===== src/rtl/stage_ex_md_pkg.sv =====
// stage_ex_md_pkg: shared pipeline register types, opcodes and helpers for the execute stage
package stage_ex_md_pkg;
  localparam int PIPE_XLEN = 32;
  typedef enum logic [3:0] {
    ALU_ADD, ALU_SUB, ALU_SLL, ALU_SLT, ALU_SLTU, ALU_XOR,
    ALU_SRL, ALU_SRA, ALU_OR, ALU_AND, ALU_COPY1
  } alu_fun_e;
  typedef enum logic [2:0] {
    MD_MUL, MD_MULH, MD_MULHSU, MD_MULHU, MD_DIV, MD_DIVU, MD_REM, MD_REMU
  } md_op_e;
  typedef enum logic [1:0] {MD_IDLE, MD_RUN, MD_DONE} md_state_e;
  typedef struct packed {
    logic                 valid;
    logic [PIPE_XLEN-1:0] pc;
    logic [PIPE_XLEN-1:0] alu_op1;
    logic [PIPE_XLEN-1:0] alu_op2;
    alu_fun_e             alu_fun;
    logic                 md_en;
    logic [2:0]           func3;
    logic                 dmem_wr_en;
    logic                 dmem_rd_en;
    logic [PIPE_XLEN-1:0] dmem_wdata;
    logic                 reg_wr_en;
    logic [4:0]           rd;
    logic [1:0]           wb_sel;
  } id_ex_reg_t;
  typedef struct packed {
    logic                 valid;
    logic [PIPE_XLEN-1:0] pc;
    logic [PIPE_XLEN-1:0] alu_result;
    logic [2:0]           func3;
    logic                 dmem_wr_en;
    logic                 dmem_rd_en;
    logic [PIPE_XLEN-1:0] dmem_wdata;
    logic                 reg_wr_en;
    logic [4:0]           rd;
    logic [1:0]           wb_sel;
  } ex_ma_reg_t;
  function automatic logic md_op1_signed(input logic [2:0] f);
    return f != MD_MULHU && f != MD_DIVU && f != MD_REMU;
  endfunction
  function automatic logic md_op2_signed(input logic [2:0] f);
    return f == MD_MUL || f == MD_MULH || f == MD_DIV || f == MD_REM;
  endfunction
endpackage


===== src/rtl/stage_ex_md_muldiv_iter.sv =====
// muldiv_iter: iterative RV32M multiply/divide resolving MD_BPC result bits per cycle
module muldiv_iter
  import stage_ex_md_pkg::*;
#(
  parameter int XLEN   = 32,
  parameter int MD_BPC = 1
) (
  input  logic            clk,
  input  logic            rst_ni,
  input  logic            squash,
  input  logic            stall,
  input  logic            start,
  input  logic [2:0]      func3,
  input  logic [XLEN-1:0] op1,
  input  logic [XLEN-1:0] op2,
  output logic            busy,
  output logic            done,
  output logic [XLEN-1:0] result
);
  localparam int N  = XLEN / MD_BPC;
  localparam int CW = N > 1 ? $clog2(N) : 1;
  localparam int W  = XLEN + MD_BPC;
  localparam int W2 = 2 * XLEN;
  md_state_e         state;
  logic [CW-1:0]     cnt;
  logic [W2-1:0]     p, p_n, prod;
  logic [XLEN-1:0]   b, mag1, mag2, div_r, div_q, quo, rem;
  logic [XLEN:0]     div_t;
  logic [W-1:0]      mul_t;
  logic [2:0]        f3;
  logic              s1, s2, sgn1, sgn2, div_zero, div_ovf, fast, div_ge;
  assign sgn1     = op1[XLEN-1] && md_op1_signed(func3);
  assign sgn2     = op2[XLEN-1] && md_op2_signed(func3);
  assign mag1     = sgn1 ? -op1 : op1;
  assign mag2     = sgn2 ? -op2 : op2;
  assign div_zero = func3[2] && op2 == '0;
  assign div_ovf  = func3[2] && !func3[0] && op1 == {1'b1, {(XLEN-1){1'b0}}} && &op2;
  assign fast     = div_zero || div_ovf;
  always_comb begin
    mul_t  = W'(p[W2-1:XLEN]) + W'(b) * W'(p[MD_BPC-1:0]);
    div_r  = p[W2-1:XLEN];
    div_q  = p[XLEN-1:0];
    div_t  = '0;
    div_ge = 1'b0;
    for (int i = 0; i < MD_BPC; i++) begin
      div_t  = {div_r, div_q[XLEN-1]};
      div_ge = div_t >= {1'b0, b};
      div_r  = div_ge ? XLEN'(div_t - {1'b0, b}) : div_t[XLEN-1:0];
      div_q  = {div_q[XLEN-2:0], div_ge};
    end
    p_n    = f3[2] ? {div_r, div_q} : W2'({mul_t, p[XLEN-1:0]} >> MD_BPC);
    prod   = (s1 ^ s2) ? -p : p;
    quo    = (s1 ^ s2) ? -p[XLEN-1:0] : p[XLEN-1:0];
    rem    = s1 ? -p[W2-1:XLEN] : p[W2-1:XLEN];
    result = !f3[2] ? (f3[1:0] == 2'b00 ? prod[XLEN-1:0] : prod[W2-1:XLEN]) : (f3[1] ? rem : quo);
  end
  always_ff @(posedge clk) begin
    if (!rst_ni) begin
      state <= MD_IDLE;
      cnt   <= '0;
    end else begin
      if (squash) state <= MD_IDLE;
      else if (state == MD_IDLE && start) state <= fast ? MD_DONE : MD_RUN;
      else if (state == MD_RUN && cnt == '0) state <= MD_DONE;
      else if (state == MD_DONE && !stall) state <= MD_IDLE;
      if (state == MD_IDLE && start) begin
        cnt <= CW'(N - 1);
        f3  <= func3;
        b   <= mag2;
        s1  <= sgn1 && !fast;
        s2  <= sgn2 && !fast;
        p   <= div_zero ? {op1, {XLEN{1'b1}}} : div_ovf ? {{XLEN{1'b0}}, op1} : {{XLEN{1'b0}}, mag1};
      end else if (state == MD_RUN) begin
        cnt <= cnt - 1'b1;
        p   <= p_n;
      end
    end
  end
  assign done = state == MD_DONE;
  assign busy = rst_ni && !squash && ((state == MD_IDLE && start) || state == MD_RUN || (done && stall));
endmodule


===== src/rtl/stage_ex_md.sv =====
// stage_ex_md: execute stage with single-cycle ALU, iterative RV32M unit and the EX-MA register
module stage_ex_md
  import stage_ex_md_pkg::*;
#(
  parameter int XLEN   = PIPE_XLEN,
  parameter int MD_BPC = 1
) (
  input  logic       clk,
  input  logic       rst_ni,
  input  logic       squash_i,
  input  logic       stall_i,
  input  id_ex_reg_t id_ex_i,
  output ex_ma_reg_t ex_ma_reg_o,
  output logic       ex_busy_o
);
  localparam int SW = $clog2(XLEN);
  logic [XLEN-1:0] a, b, alu_res, md_res;
  logic [SW-1:0]   sh;
  logic            md_done, bubble;
  ex_ma_reg_t      ex_ma_n;
  assign a  = id_ex_i.alu_op1;
  assign b  = id_ex_i.alu_op2;
  assign sh = b[SW-1:0];
  always_comb begin
    case (id_ex_i.alu_fun)
      ALU_SUB:   alu_res = a - b;
      ALU_SLL:   alu_res = a << sh;
      ALU_SLT:   alu_res = XLEN'($signed(a) < $signed(b));
      ALU_SLTU:  alu_res = XLEN'(a < b);
      ALU_XOR:   alu_res = a ^ b;
      ALU_SRL:   alu_res = a >> sh;
      ALU_SRA:   alu_res = $signed(a) >>> sh;
      ALU_OR:    alu_res = a | b;
      ALU_AND:   alu_res = a & b;
      ALU_COPY1: alu_res = a;
      default:   alu_res = a + b;
    endcase
  end
  muldiv_iter #(.XLEN(XLEN), .MD_BPC(MD_BPC)) u_md (
    .clk    (clk),
    .rst_ni (rst_ni),
    .squash (squash_i),
    .stall  (stall_i),
    .start  (id_ex_i.valid && id_ex_i.md_en),
    .func3  (id_ex_i.func3),
    .op1    (a),
    .op2    (b),
    .busy   (ex_busy_o),
    .done   (md_done),
    .result (md_res)
  );
  assign bubble = squash_i || (id_ex_i.md_en && !md_done);
  always_comb begin
    ex_ma_n.valid      = id_ex_i.valid && !bubble;
    ex_ma_n.pc         = id_ex_i.pc;
    ex_ma_n.alu_result = id_ex_i.md_en ? md_res : alu_res;
    ex_ma_n.func3      = id_ex_i.func3;
    ex_ma_n.dmem_wr_en = id_ex_i.dmem_wr_en && !bubble;
    ex_ma_n.dmem_rd_en = id_ex_i.dmem_rd_en;
    ex_ma_n.dmem_wdata = id_ex_i.dmem_wdata;
    ex_ma_n.reg_wr_en  = id_ex_i.reg_wr_en && !bubble;
    ex_ma_n.rd         = id_ex_i.rd;
    ex_ma_n.wb_sel     = id_ex_i.wb_sel;
  end
  always_ff @(posedge clk) begin
    if (!rst_ni) begin
      ex_ma_reg_o.valid      <= 1'b0;
      ex_ma_reg_o.dmem_wr_en <= 1'b0;
      ex_ma_reg_o.reg_wr_en  <= 1'b0;
    end else if (!stall_i) begin
      ex_ma_reg_o <= ex_ma_n;
    end
  end
endmodule


===== config.mk =====
export PLATFORM = asap7
export DESIGN_NAME = stage_ex_md
export DESIGN_NICKNAME = d
export VERILOG_FILES = /design/src/rtl/stage_ex_md_pkg.sv /design/src/rtl/stage_ex_md_muldiv_iter.sv /design/src/rtl/stage_ex_md.sv
export SDC_FILE = /design/constraint.sdc
export NUM_CORES = 1
export LEC_CHECK = 0
export ABC_AREA = 1
export BUFFER_PORTS_ARGS = -buffer_cell BUFx2_ASAP7_75t_R
export CAP_MARGIN = 0
export CORE_ASPECT_RATIO = 1.2
export CORE_UTILIZATION = 53
export CORNER = WC
export CTS_CLUSTER_DIAMETER = 20
export CTS_CLUSTER_SIZE = 28
export DETAILED_ROUTE_END_ITERATION = 16
export PLACE_DENSITY = 0.73
export SYNTH_ARGS = -nofsm -noshare
export SYNTH_HDL_FRONTEND = slang
export SYNTH_SLANG_ARGS = --single-unit

===== constraint.sdc =====
# times in ps, capacitances in fF
create_clock -name clk -period 2010 [get_ports clk]
set_input_delay 100.5 -clock clk [delete_from_list [all_inputs] [get_ports clk]]
set_output_delay 100.5 -clock clk [all_outputs]
set_load 1 [all_outputs]

**After elaboration in Yosys (flattened, before gate mapping)**

Cells that the tools add are included.

- $add $sub $neg: 10
- Multiply operators: 1
- Divide/modulo/power cells: 0
- $lt $le $gt $ge: 3
- Equal/unequal tests: 19
- Shift operators: 3
- Mux-type cells: 22
- Bitwise operators: 6
- Reduce and logical (&&, ||, !) cells: 46

Operator list:

| kind | count |
|---|---|
| 32-bit 2-to-1 mux | 10 |
| 64-bit 2-to-1 mux | 5 |
| 32-bit one-hot mux with 10 select lines | 1 |
| 32-bit negation | 4 |
| 32-bit less-than comparator | 2 |
| 64-bit negation | 1 |
| 32-bit subtractor | 2 |
| 32-bit by 33-bit adder with 33-bit output | 1 |
| 33-bit by 32-bit greater-or-equal comparator with 1-bit output | 1 |
| 32-bit by 1-bit multiplier with 33-bit output | 1 |
| 32-bit adder | 1 |
| 32-bit AND | 1 |
| 32-bit equality test (second input constant) | 1 |
| 32-bit logical NOT | 1 |
| 32-bit bitwise OR | 1 |
| 32-bit AND reduction | 1 |
| 32-bit by 5-bit left shift with 32-bit output | 1 |
| 32-bit by 5-bit right shift with 32-bit output | 1 |
| 32-bit by 5-bit >>> shifter with 32-bit output | 1 |
| 32-bit bitwise XOR | 1 |
| 1-bit logical AND | 21 |
| 4-bit by 3-bit equality test with 1-bit output (second input constant) | 4 |
| 4-bit equality test (second input constant) | 3 |
| 5-bit 2-to-1 mux | 2 |
| other kinds (21) | 42 |

- Register bits after elaboration: 218
- Latch bits: 0
- RAM bits: 0
- ROM bits: 0
- Input port bits: 151
- Output and inout port bits: 111
- Memories: 0

**Logic depth before layout (Yosys ltp)**

Gate-level depths: netlist (run 1).

- Depth in word-level cells: 8
- Gate-level depth with buffers: 18
- Depth with buffers taken out: 16

**Hierarchy**

From an unflattened synthesis (run 1), not the netlist that was laid out.

- Cells, all modules: 4976
- Area total of the unflattened synthesis: 520.710 sq um

Modules (own cells, without submodules):

| module | times used | cells an instance | area each (sq um) |
|---|---|---|---|
| muldiv_iter | 1 | 2588 | 271.480 |
| stage_ex_md | 1 | 2388 | 249.231 |

**Worst setup path before layout (run 1)**

Ideal clock, no wire load.

- Path type: register to register
- Start point: reg u_md.p[0]
- End point: reg u_md.p[54]
- Arrival time: 654.7 ps
- Setup slack: 1325.3 ps
- Stages on the path, launching flop included: 19
- Path buffers: 2
- Period minus slack after synthesis: 684.7 ps
- Path through: DFFHQNx1 BUFx6f BUFx3 NOR2x1 NAND2x1 FAx1 FAx1 INVx1 NAND2x1 AOI21x1 AOI21x1 NOR2x1 INVx1 NAND2x2 AOI21x1 OR2x2 NAND2x1 AOI21x1 OAI21x1

- Longest elaborated chain between the ends: 5

Ends and longest elaborated chain:

| element | line | source |
|---|---|---|
| from (decl) | stage_ex_md_muldiv_iter.sv:26 | `logic [W2-1:0] p, p_n, prod;` |
| from (signal assigned) | stage_ex_md_muldiv_iter.sv:72 | `p <= div_zero ? {op1, {XLEN{1'b1}}} : div_ovf ? {{XLEN{1'b0}}, op1} : {{XLEN{1'b0}}, mag1};` |
| from (signal assigned) | stage_ex_md_muldiv_iter.sv:75 | `p <= p_n;` |
| 32-bit by 1-bit multiplier with 33-bit output | stage_ex_md_muldiv_iter.sv:40 | `mul_t = W'(p[W2-1:XLEN]) + W'(b) * W'(p[MD_BPC-1:0]);` |
| 32-bit by 33-bit adder with 33-bit output | stage_ex_md_muldiv_iter.sv:40 |  |
| 64-bit 2-to-1 mux | stage_ex_md_muldiv_iter.sv:51 | `p_n = f3[2] ? {div_r, div_q} : W2'({mul_t, p[XLEN-1:0]} >> MD_BPC);` |
| 64-bit 2-to-1 mux | stage_ex_md_muldiv_iter.sv:73 | `end else if (state == MD_RUN) begin` |
| 64-bit 2-to-1 mux | stage_ex_md_muldiv_iter.sv:66 | `if (state == MD_IDLE && start) begin` |

Every way passes these cells. The select of a mux whose other input is x is not followed.
A chain may end at the register's enable or synchronous reset.

**Final worst setup path (run 1)**

- Start point: reg u_md.p[38]
- End point: reg u_md.p[35]

- Longest elaborated chain between the ends: 5

Ends and longest elaborated chain:

| element | line | source |
|---|---|---|
| 33-bit by 32-bit greater-or-equal comparator with 1-bit output | stage_ex_md_muldiv_iter.sv:47 | `div_ge = div_t >= {1'b0, b};` |
| 32-bit 2-to-1 mux | stage_ex_md_muldiv_iter.sv:48 | `div_r = div_ge ? XLEN'(div_t - {1'b0, b}) : div_t[XLEN-1:0];` |
| 64-bit 2-to-1 mux | stage_ex_md_muldiv_iter.sv:51 |  |
| 64-bit 2-to-1 mux | stage_ex_md_muldiv_iter.sv:73 |  |
| 64-bit 2-to-1 mux | stage_ex_md_muldiv_iter.sv:66 |  |

Every way passes these cells. The select of a mux whose other input is x is not followed.

==> results of run 1 <==
## repair_timing
action / in CTS / in global routing
hold buffers: 41 / 19
endpoints found under the hold margin: 41 / 19
setup buffers: 0 / 0
## flip-flops by register name, summed over array words and instances (netlist names)
name and count:
u_md.cnt 5, u_md.f3 3, u_md.s1 1, ex_ma_reg_o 110, u_md.state 2, u_md.p 64
u_md.b 32, u_md.s2 1
## metrics by stage
stage          area (um2)  utilization [%]
2_1_floorplan         511                -
5_1_grt               529             55.4
3_3_place_gp          519             54.3
3_5_place_dp          519             54.3
6_report              529             55.4
4_1_cts               527             55.2
## kinds of logic (layout without fill, tap and decap cells)
family / after synthesis / count (layout)
adder cells (fa/ha/maj): 26 / 26
buffers and inverters: 930 / 1023
XOR/XNOR: 189 / 189
flip-flops: 218 / 218
AND/OR/NAND/NOR: 1850 / 1850
AO/OA/AOI/OAI: 1726 / 1726
## cells in the mapped netlist, drive strengths merged
cell type  number
OA21          177
AOI22          22
NAND2         626
AO221           4
OAI22          33
NOR2          580
XOR2          165
OR2            11
INV           634
AOI221          5
MAJ            21
AND5            9
OA211          16
AOI211         10
OR5             1
NOR3           24
OAI21         506
OR4             8
OR3            74
AND4           27
NAND3          58
OA22            3
AO21          481
AND2          274
DFFHQN        218
AO22            4
AO31            1
AND3          158
BUF           296
FA              5
AO32            4
AOI21         460
XNOR2          24
## metal layers
layer / global-route usage, % / up-vias / share of wire [%]
M1: - / 16300 / -
M2: 34.7 / 23700 / 29
M3: 38.1 / 3592 / 50
M4: 3.85 / 735 / 12
M5: 9.20 / 14 / 8.6
M6: 0 / 4 / 0.066
M7: 0.146 / - / 0.096
## worst paths after layout
check	from	to	slack [ps]	depth (start not counted)
setup / recovery	u_md.p[38]$_DFFE_PP_	u_md.p[35]$_DFFE_PP_	1152	12
hold / removal	id_ex_i[124]	ex_ma_reg_o[87]$_DFFE_PP_	8	2
hold reg to reg	u_md.p[4]$_DFFE_PP_	u_md.p[4]$_DFFE_PP_	84	1
setup reg to reg	u_md.p[38]$_DFFE_PP_	u_md.p[35]$_DFFE_PP_	1152	12
## area by class of cell
class / instances / area, um2
inverter: 634 / 29.0
multi-input combinational: 3791 / 394
clock buffer: 17 / 4.02
clock inverter: 5 / 1.75
timing repair buffer: 367 / 27.2
tap: 313 / 9.13
sequential: 218 / 63.6
fill: 5540 / 426
## critical path, cell delays in order, from the launching register on
cell and delay [ps]:
DFFHQNx1 152, INVx1 98, NAND2x1 57, OAI21x1 25
AOI21x1 48, INVx1 28, OAI21x1 36, NAND2x1 29
AOI21x1 92, BUFx2 132, AND3x1 71, OAI21x1 19
AOI22x1 28
## cells in the final DEF, fill, tap and decap left out, types with 11 or more instances in the layout
cell type,n
NAND2x2,23
OA211x2,16
OAI22x1,33
AOI22x1,22
OR2x2,11
AND4x1,27
NAND3x1,55
AOI21x1,460
BUFx3,12
OAI21x1,506
NAND2x1,603
XOR2x2,165
OA21x2,177
MAJx2,21
NOR2x1,559
INVx1,568
AND2x2,268
NOR2x2,21
INVx2,53
DFFHQNx1,215
OR3x1,74
NOR3x1,23
XNOR2x2,23
AO21x1,481
AND3x1,155
BUFx2,352
## power by group through the flow
| stage | Sequential [mW] | Combinational, mW | Clock [mW] |
|---|---|---|---|
| 2_1_floorplan | 0.165 | 0.638 | 0 |
| 3_3_place_gp | 0.194 | 0.697 | 0 |
| 3_5_place_dp | 0.194 | 0.702 | 0 |
| 4_1_cts | 0.191 | 0.705 | 0.0775 |
| 5_1_grt | 0.193 | 0.738 | 0.0803 |
| 6_report | 0.192 | 0.713 | 0.0770 |
==> reports/qor.txt, run 1 <==
CTS buffer count - 13
Hpwl dp - 13700 um
Largest net degree at the start of global routing - 87
Maximum clock path buffer count - 3
Fin crit period - 858 ps
Post-synthesis simple-gate area fraction - 33.7%
Share of cells above drive strength 1 - 23.8%
Routed wire length - 16700 um
Vias in the first global route - 39000
Starting DRC count in detailed routing - 855
Post-cts resize count - 0
VDD IR-drop max - 0.895 mV
First-pass GRT wire length - 23600 um
Fmax achieved - 1.16 GHz
Place WS - 1095 ps
Layout Cells excl Fill - 5345
Die X - 30.4 um
Antenna-violating nets left - 0
Top Ports - 262
Final GP Congestion - 0.709
Status - completed
Data required, critical path - 2108 ps
Distinct cells, synth - 51
Top cells by area, synth - DFFHQNx1 12%, OAI21x1 12%, AOI21x1 10%
Final setup fails - 0
Clock Latency Late Sink - 126 ps
Max Transition Viols Final - 0
Worst-path fanout max - 22
Die Y - 36.0 um
# Max-Cap Violations - 0
Final WS setup - 1152 ps
Adder-cell share of the synthesized area - 0.739%
Worst Setup Path Type - reg2reg
Xor/xnor share of the synthesized area - 5.93%
Hold Vio Cnt, Final - 0
Post-Syn Instances - 4939
Sw Share - 51.7%
Clock Sinks - 218
Slew @ Worst Pin - 285 ps
Wl on M2 - 4850 um
DRC Markers - 0
Kind of end point of the critical path - register
Min-delay worst type - in2reg
Area grow syn2layout - 3.44%
Worst-path clk slew - 30 ps
Compound-Gate Fraction of Synth Area - 36.7%
Overall Global Routing Usage - 17.7%
Placed Cells - 5263
Largest family of logic cells by synthesized area - compound AO/OA/AOI/OAI gates
Final Skew - 15.6 ps
Syn Area/Cell - 0.104 um2
Starting Density - 53.5%
Internal power - 0.469 mW
Seq/Total Area, Yosys - 12.4%
Crit start category - register
CTS tree - done
Net Count, Synth - 5095
Diode count - 0
Avg WL per Cell - 3.12 um
Final nets - 5181
#FFs+latches synth - 218
RSZ-0062 raised after global routing - no
P_leak - 5630 nW
Largest area contributor in the netlist - DFFHQNx1
1st-pass router iterations - 4
Combinational power share - 72.6%
Synthesis warning total - 1
M3 WL - 8360 um
Worst path arrival time - 957 ps
CTS H-Tree Depth - 1
Vias per Instance - 8.31
Pwr dens - 1860 nW/um2
Relative max-transition margin - 11.0%
Clk network pwr share - 7.8%
PortBufs - 261
Post-synth top area share - 12.4%
GR Overflow Total - 0
Core Rows - 125
WHS - 7.59 ps
Final setup TNS - 0 ps
Sequential cell fraction of total power - 19.6%
Die area - 1090 um2
Wire length on M4 - 2020 um
P_sw - 0.507 mW
Synthesized area - 511 um2
Period Utilization, post-route - 42.7%
Via count - 44400
CORE AREA - 955 um2
Root Buffer - BUFx8
Final Power - 0.982 mW
Power figures use the tool's default switching activity.
==> run 2: changes to the inputs <==
--- a/config.mk
+++ b/config.mk
@@ -14,7 +14,7 @@
 export CTS_CLUSTER_DIAMETER = 20
 export CTS_CLUSTER_SIZE = 28
 export DETAILED_ROUTE_END_ITERATION = 16
-export PLACE_DENSITY = 0.73
+export PLACE_DENSITY = 0.76
 export SYNTH_ARGS = -nofsm -noshare
 export SYNTH_HDL_FRONTEND = slang
 export SYNTH_SLANG_ARGS = --single-unit
==> constraint.sdc (replaced) <==
# times in ps, capacitances in fF
create_clock -name clk -period 770 [get_ports clk]
set_input_delay 38.5 -clock clk [delete_from_list [all_inputs] [get_ports clk]]
set_output_delay 38.5 -clock clk [all_outputs]
set_load 1 [all_outputs]
==> run 2 against run 1 <==
  * First-iteration DRC count up 14%
  * Clock skew is 4.1 ps lower
  * Routed wire length increased by 3.7%
  * Total power grew to 2.6 times the previous value
  * Cell count grew 3.0%
  * Critical endpoint is now u_md.p[60]$_DFFE_PP_
==> reports/qor.txt, run 2 (synthesis results as in run 1) <==
Wire length on M4 - 2370 um (+17%)
R2R Path End - u_md.p[60]$_DFFE_PP_
Max Transition Viols Final - 0 (unchanged)
Vias in the first global route - 40500 (+3.8%)
1st-pass router iterations - 4 (unchanged)
Placed Cells - 5319 (+1.1%)
Reg2Reg Depth - 16 (+4)
Setup slack, reg-to-reg - 85 ps (-1067 ps)
Area grow syn2layout - 5.54%
Hpwl dp - 14100 um (+3.4%)
Min-delay worst type - in2reg
VDD IR-drop max - 2.29 mV (+160%)
Final setup TNS - 0 ps (unchanged)
Biggest regs - ex_ma_reg_o (110), u_md.p (64), u_md.b (32)
Relative max-transition margin - 3.52% (-7.5 points)
Worst r2r src - u_md.p[0]$_DFFE_PP_
Crit start category - register
Overall Global Routing Usage - 18.4% (+0.70 points)
Die X - 30.4 um (unchanged)
Clock Latency Late Sink - 118 ps (-8 ps)
Worst Setup Path Type - reg2reg
Antenna-violating nets left - 0 (unchanged)
CP Launch Point - u_md.p[0]$_DFFE_PP_
Worst path arrival time - 781 ps (-176 ps)
M3 WL - 8660 um (+3.6%)
CTS buffer count - 11 (-2)
Setup Buffers After CTS - 0 (unchanged)
Final setup fails - 0 (unchanged)
Kind of end point of the critical path - register
Wl on M2 - 4680 um (-3.5%)
Final Skew - 11.5 ps (-4.15 ps)
Maximum clock path buffer count - 3 (unchanged)
Fin crit period - 685 ps (-173 ps)
CTS tree - done
Most frequent cells in the layout - 603 x NAND2x1, 568 x INVx1, 559 x NOR2x1
Final WS setup - 85.0 ps (-1067 ps)
Util after Layout - 56.5% (+1.1 points)
Final GP Congestion - 0.729 (+2.9%)
Layout Cells excl Fill - 5503 (+3.0%)
Routed wire length - 17300 um (+3.7%)
Core Rows - 125 (unchanged)
Slew @ Worst Pin - 309 ps (+24.1 ps)
WHS Endpoint - u_md.p[42]$_DFFE_PP_
DRC Markers - 0 (unchanged)
Commonest non-fill, non-tap cell in the layout - NAND2x1
Final nets - 5343 (+3.1%)
Hold wc startpoint - id_ex_i[92]
Period Utilization, post-route - 89.0% (+46 points)
Data required, critical path - 866 ps (-1243 ps)
Die Y - 36.0 um (unchanged)
Avg WL per Cell - 3.15 um (+0.71%)
GR Overflow Total - 0 (unchanged)
P_leak - 5790 nW (+2.9%)
Worst-path fanout max - 38 (+73%)
Final Power - 2.57 mW (+160%)
Pwr dens - 4760 nW/um2 (+160%)
# Max-Cap Violations - 0 (unchanged)
Die area - 1090 um2 (unchanged)
Hold Vio Cnt, Final - 0 (unchanged)
Reg with most FFs - ex_ma_reg_o
Largest net degree at the start of global routing - 70 (-20%)
Diode count - 0 (unchanged)
Via count - 45800 (+3.0%)
RSZ-0062 raised after global routing - no
First-pass GRT wire length - 24500 um (+3.9%)
PortBufs - 261 (unchanged)
CORE AREA - 955 um2 (unchanged)
WHS - 0.328 ps (-7.26 ps)
Starting DRC count in detailed routing - 975 (+14%)
Placed cell areas - 523 um2 (+0.93%)
Worst-path clk slew - 28 ps (-2 ps)
Cell depth of the worst hold path - 3 (+1)
Fmax achieved - 1.46 GHz (+25%)
Top Ports - 262 (unchanged)
Vias per Instance - 8.31 (about the same)
Clock Sinks - 218 (unchanged)
CTS H-Tree Depth - 1 (unchanged)
Max reg flops - 110 (unchanged)
# fillers - 5280 (-4.7%)
Place WS - 102 ps (-993 ps)
Multi-input gate area - 394 um2 (unchanged)
Status - completed
Share of cells above drive strength 1 - 26.2% (+2.3 points)
Root Buffer - BUFx8
FF+latch area - 63.6 um2 (unchanged)
Starting Density - 53.5% (unchanged)
Post-route cell area - 540 um2 (+2.0%)
-- run 2: how the worst max path moves through the flow --
stage,endpoint,depth (start not counted),slack (ps)
final,u_md.p[60]$_DFFE_PP_,16,85
after global placement,u_md.p[62]$_DFFE_PP_,15,112
after floorplan,u_md.p[54]$_DFFE_PP_,18,85
after CTS,u_md.p[54]$_DFFE_PP_,14,103
after global routing,u_md.p[60]$_DFFE_PP_,16,67
after detailed placement,u_md.p[54]$_DFFE_PP_,14,102
-- run 2: critical path, cell delays in order, from the launching register on --
cell	delay, ps
DFFHQNx2	95
BUFx5	81
NOR2x1	69
XOR2x2	61
INVx1	35
NOR2x2	38
NAND2x2	31
INVx1	36
NAND2x2	27
INVx1	22
NAND2x1	24
NOR2x1	27
NOR2x1	22
NAND2x1	16
AOI21x1	23
OAI21x1	19
NAND2x1	21
-- run 2: cell type report --
type / count / share of cell area [%]
tap: 313 / 1.69
sequential: 218 / 11.8
multi-input combinational: 3791 / 73.0
timing repair buffer: 531 / 7.40
clock buffer: 16 / 0.708
inverter: 634 / 5.38
-- run 2: power by group --
group          internal [mW]  switching (mW)
Clock                 0.0808          0.0918
Combinational          0.778            1.14
Sequential             0.373           0.103
-- run 2: metal layers --
metal,vias to the layer above,global-route usage [%],part of all wire (%)
M5,24,9.72,9.0
M6,18,0.0283,0.046
M3,4079,39.8,50
M2,24200,34.9,27
M7,-,0.302,0.24
M4,813,4.69,14
M1,16600,-,-
-- run 2: timing repair --
action	CTS	global route
hold buffers	168	0
resized for setup	0	0
hold endpoints to repair	99	0
endpoints found under the setup margin	0	0
==> run 3: changes to the inputs <==
--- a/config.mk
+++ b/config.mk
@@ -9,12 +9,12 @@
 export BUFFER_PORTS_ARGS = -buffer_cell BUFx2_ASAP7_75t_R
 export CAP_MARGIN = 0
 export CORE_ASPECT_RATIO = 1.2
-export CORE_UTILIZATION = 53
+export CORE_UTILIZATION = 55
 export CORNER = WC
 export CTS_CLUSTER_DIAMETER = 20
-export CTS_CLUSTER_SIZE = 28
+export CTS_CLUSTER_SIZE = 40
 export DETAILED_ROUTE_END_ITERATION = 16
-export PLACE_DENSITY = 0.76
+export PLACE_DENSITY = 0.78
 export SYNTH_ARGS = -nofsm -noshare
 export SYNTH_HDL_FRONTEND = slang
 export SYNTH_SLANG_ARGS = --single-unit
==> run 3 against run 2 <==
  * Flip-flop and latch count did not move
  * Die area fell by 3.4%
  * Via count rose by 0.65%
  * Clock skew rose by 6.7 ps
  * Total power rose by 1.1%
  * Worst setup slack got worse by 16 ps
  * Non-clock buffer count rose by 70
  * Combinational power barely moved
  * First-iteration DRC count fell by 3.7%
  * Global-route usage rose by 0.47 points
==> reports/qor.txt, run 3 (synthesis results as in run 1) <==
Status - completed
Clk network pwr share - 6.8% (about the same)
Root Buffer - BUFx8
GR Overflow Total - 0 (unchanged)
CTS tree - done
Biggest regs - ex_ma_reg_o (110), u_md.p (64), u_md.b (32)
WHS - 6.85 ps (+6.52 ps)
Overall Global Routing Usage - 18.9% (+0.47 points)
Final GP Congestion - 0.719 (-1.4%)
Internal power - 1.24 mW (+0.31%)
Largest net degree at the start of global routing - 79 (+13%)
CTS buffer count - 10 (-1)
Via count - 46100 (+0.65%)
P_leak - 5870 nW (+1.5%)
Core Rows - 123 (-1.6%)
# Max-Cap Violations - 0 (unchanged)
Final Power - 2.60 mW (+1.1%)
Die area - 1060 um2 (-3.4%)
Die Y - 35.4 um (-1.7%)
PortBufs - 261 (unchanged)
Worst-path cell chain - INVx1 > NAND2x1 > OAI21x1 > AOI21x1 > OAI21x1 > AOI21x1 > NAND2x1 > AOI21x1 > BUFx6f > AOI21x1 > AOI21x1 > NOR3x1 > OAI21x1
Post-cts resize count - 0 (unchanged)
Slew @ Worst Pin - 283 ps (-26.2 ps)
Max reg flops - 110 (unchanged)
Routed wire length - 17200 um (-0.69%)
Fin crit period - 701 ps (+15.8 ps)
Bufs and invs on worst path - 2 (-2)
Clock Latency Late Sink - 122 ps (+4 ps)
Crit start category - register
Cell mode on critical path - AOI21x1
Combinational power share - 74.9% (+0.2 points)
Hold Vio Cnt, Final - 0 (unchanged)
Util after Layout - 59.2% (+2.7 points)
Reg with most FFs - ex_ma_reg_o
Most frequent cells in the layout - 603 x NAND2x1, 568 x INVx1, 567 x BUFx2
Critical path's top delay family - compound AO/OA/AOI/OAI gates
First-pass GRT wire length - 24400 um (-0.72%)
P_sw - 1.36 mW (+1.9%)
Starting Density - 55.5% (+1.9 points)
Placed Cells - 5305 (-0.26%)
Fmax achieved - 1.43 GHz (-2.3%)
Kind of end point of the critical path - register
Worst path arrival time - 795 ps (+14 ps)
DRC Markers - 0 (unchanged)
Worst-path clk slew - 36 ps (+8 ps)
CORE AREA - 922 um2 (-3.5%)
RSZ-0062 raised after global routing - no
Max Transition Viols Final - 0 (unchanged)
Diode count - 0 (unchanged)
Area grow syn2layout - 6.69%
Relative max-transition margin - 11.7% (+8.2 points)
Clock Sinks - 218 (unchanged)
Final setup TNS - 0 ps (unchanged)
1st-pass router iterations - 7 (+3)
Final setup fails - 0 (unchanged)
VDD IR-drop max - 2.66 mV (+16%)
CTS H-Tree Depth - 1 (unchanged)
Data required, critical path - 864 ps (about the same)
Antenna-violating nets left - 0 (unchanged)
Avg WL per Cell - 3.09 um (-1.8%)
Worst-path fanout max - 21 (-45%)
Share of cells above drive strength 1 - 27.1% (+0.98 points)
Layout Cells excl Fill - 5568 (+1.2%)
Vias per Instance - 8.27 (-0.53%)
Top Ports - 262 (unchanged)
Starting DRC count in detailed routing - 939 (-3.7%)
Sequential cell fraction of total power - 18.3% (-0.3 points)
Maximum clock path buffer count - 3 (unchanged)
Slowest CP cell - DFFHQNx1
Worst Setup Path Type - reg2reg
Vias in the first global route - 40800 (+0.83%)
Crit path largest cell delay - 143 ps (+48 ps)
Sw Share - 52.2% (+0.38 points)
Min-delay worst type - in2reg
Final Skew - 18.2 ps (+6.75 ps)
Die X - 29.8 um (-1.7%)
Hpwl dp - 13900 um (-1.7%)
Commonest non-fill, non-tap cell in the layout - NAND2x1
Final nets - 5412 (+1.3%)
Pwr dens - 4760 nW/um2 (about the same)
Period Utilization, post-route - 91.0% (+2.1 points)
## run 3: cell count changes in the layout (fill, tap and decap cells not counted)
cell        change
BUFx24          -1
BUFx3           -6
CKINVDCx20      +1
BUFx2          +68
CKINVDCx10      +1
INVx4           -1
INVx3           +1
BUFx5           +6
CKINVDCx16      +1
## run 3: worst min-delay path, stage by stage
cell,delay [ps]
BUFx2,39
AND3x1,37
NOR2x1,18
OAI22x1,14
## run 3: final cells by class
type                       count  area, um2
multi-input combinational   3791        394
fill                        5048        376
sequential                   218       63.6
timing repair buffer         601       45.2
inverter                     634       29.0
tap                          308       8.98
clock buffer                  13       3.24
clock inverter                 3       1.34
## run 3: power groups by stage
stage,registers (mW),logic (mW),clock network (mW)
after global routing,0.478,2.00,0.182
after detailed placement,0.481,1.88,0
after global placement,0.480,1.87,0
after floorplan,0.429,1.66,0
final,0.475,1.95,0.177
after CTS,0.471,1.91,0.177
## run 3: through the flow
step | cell area (um2) | worst slack [ps]
finish | 545 | 69.2
global route | 545 | 61.2
CTS | 545 | 94.2
detailed placement | 523 | 98.4
global placement | 523 | 101
floorplan | 511 | 85.3
## run 3: path summary, 6_finish.rpt
path | startpoint | to | slack, ps | cells after the start
max | u_md.p[40]$_DFFE_PP_ | u_md.p[62]$_DFFE_PP_ | 69 | 13
min | id_ex_i[81] | u_md.b[3]$_DFFE_PP_ | 7 | 4
max reg2reg | u_md.p[40]$_DFFE_PP_ | u_md.p[62]$_DFFE_PP_ | 69 | 13
min reg2reg | u_md.s2$_DFFE_PP_ | u_md.s2$_DFFE_PP_ | 83 | 1
## run 3: repair_timing
item,in CTS,in global routing
hold buffers,247,0
setup buffers,0,0
hold endpoints to repair,105,0
## run 3: routing by layer
| metal | GRT usage, % | wire (um) | up-vias |
|---|---|---|---|
| M1 | - | - | 16800 |
| M2 | 35.0 | 4520 | 24400 |
| M3 | 40.8 | 8640 | 4024 |
| M4 | 5.28 | 2370 | 840 |
| M5 | 10.5 | 1620 | 22 |
| M6 | 0.00586 | 17 | 6 |
| M7 | 0.198 | 21 | - |
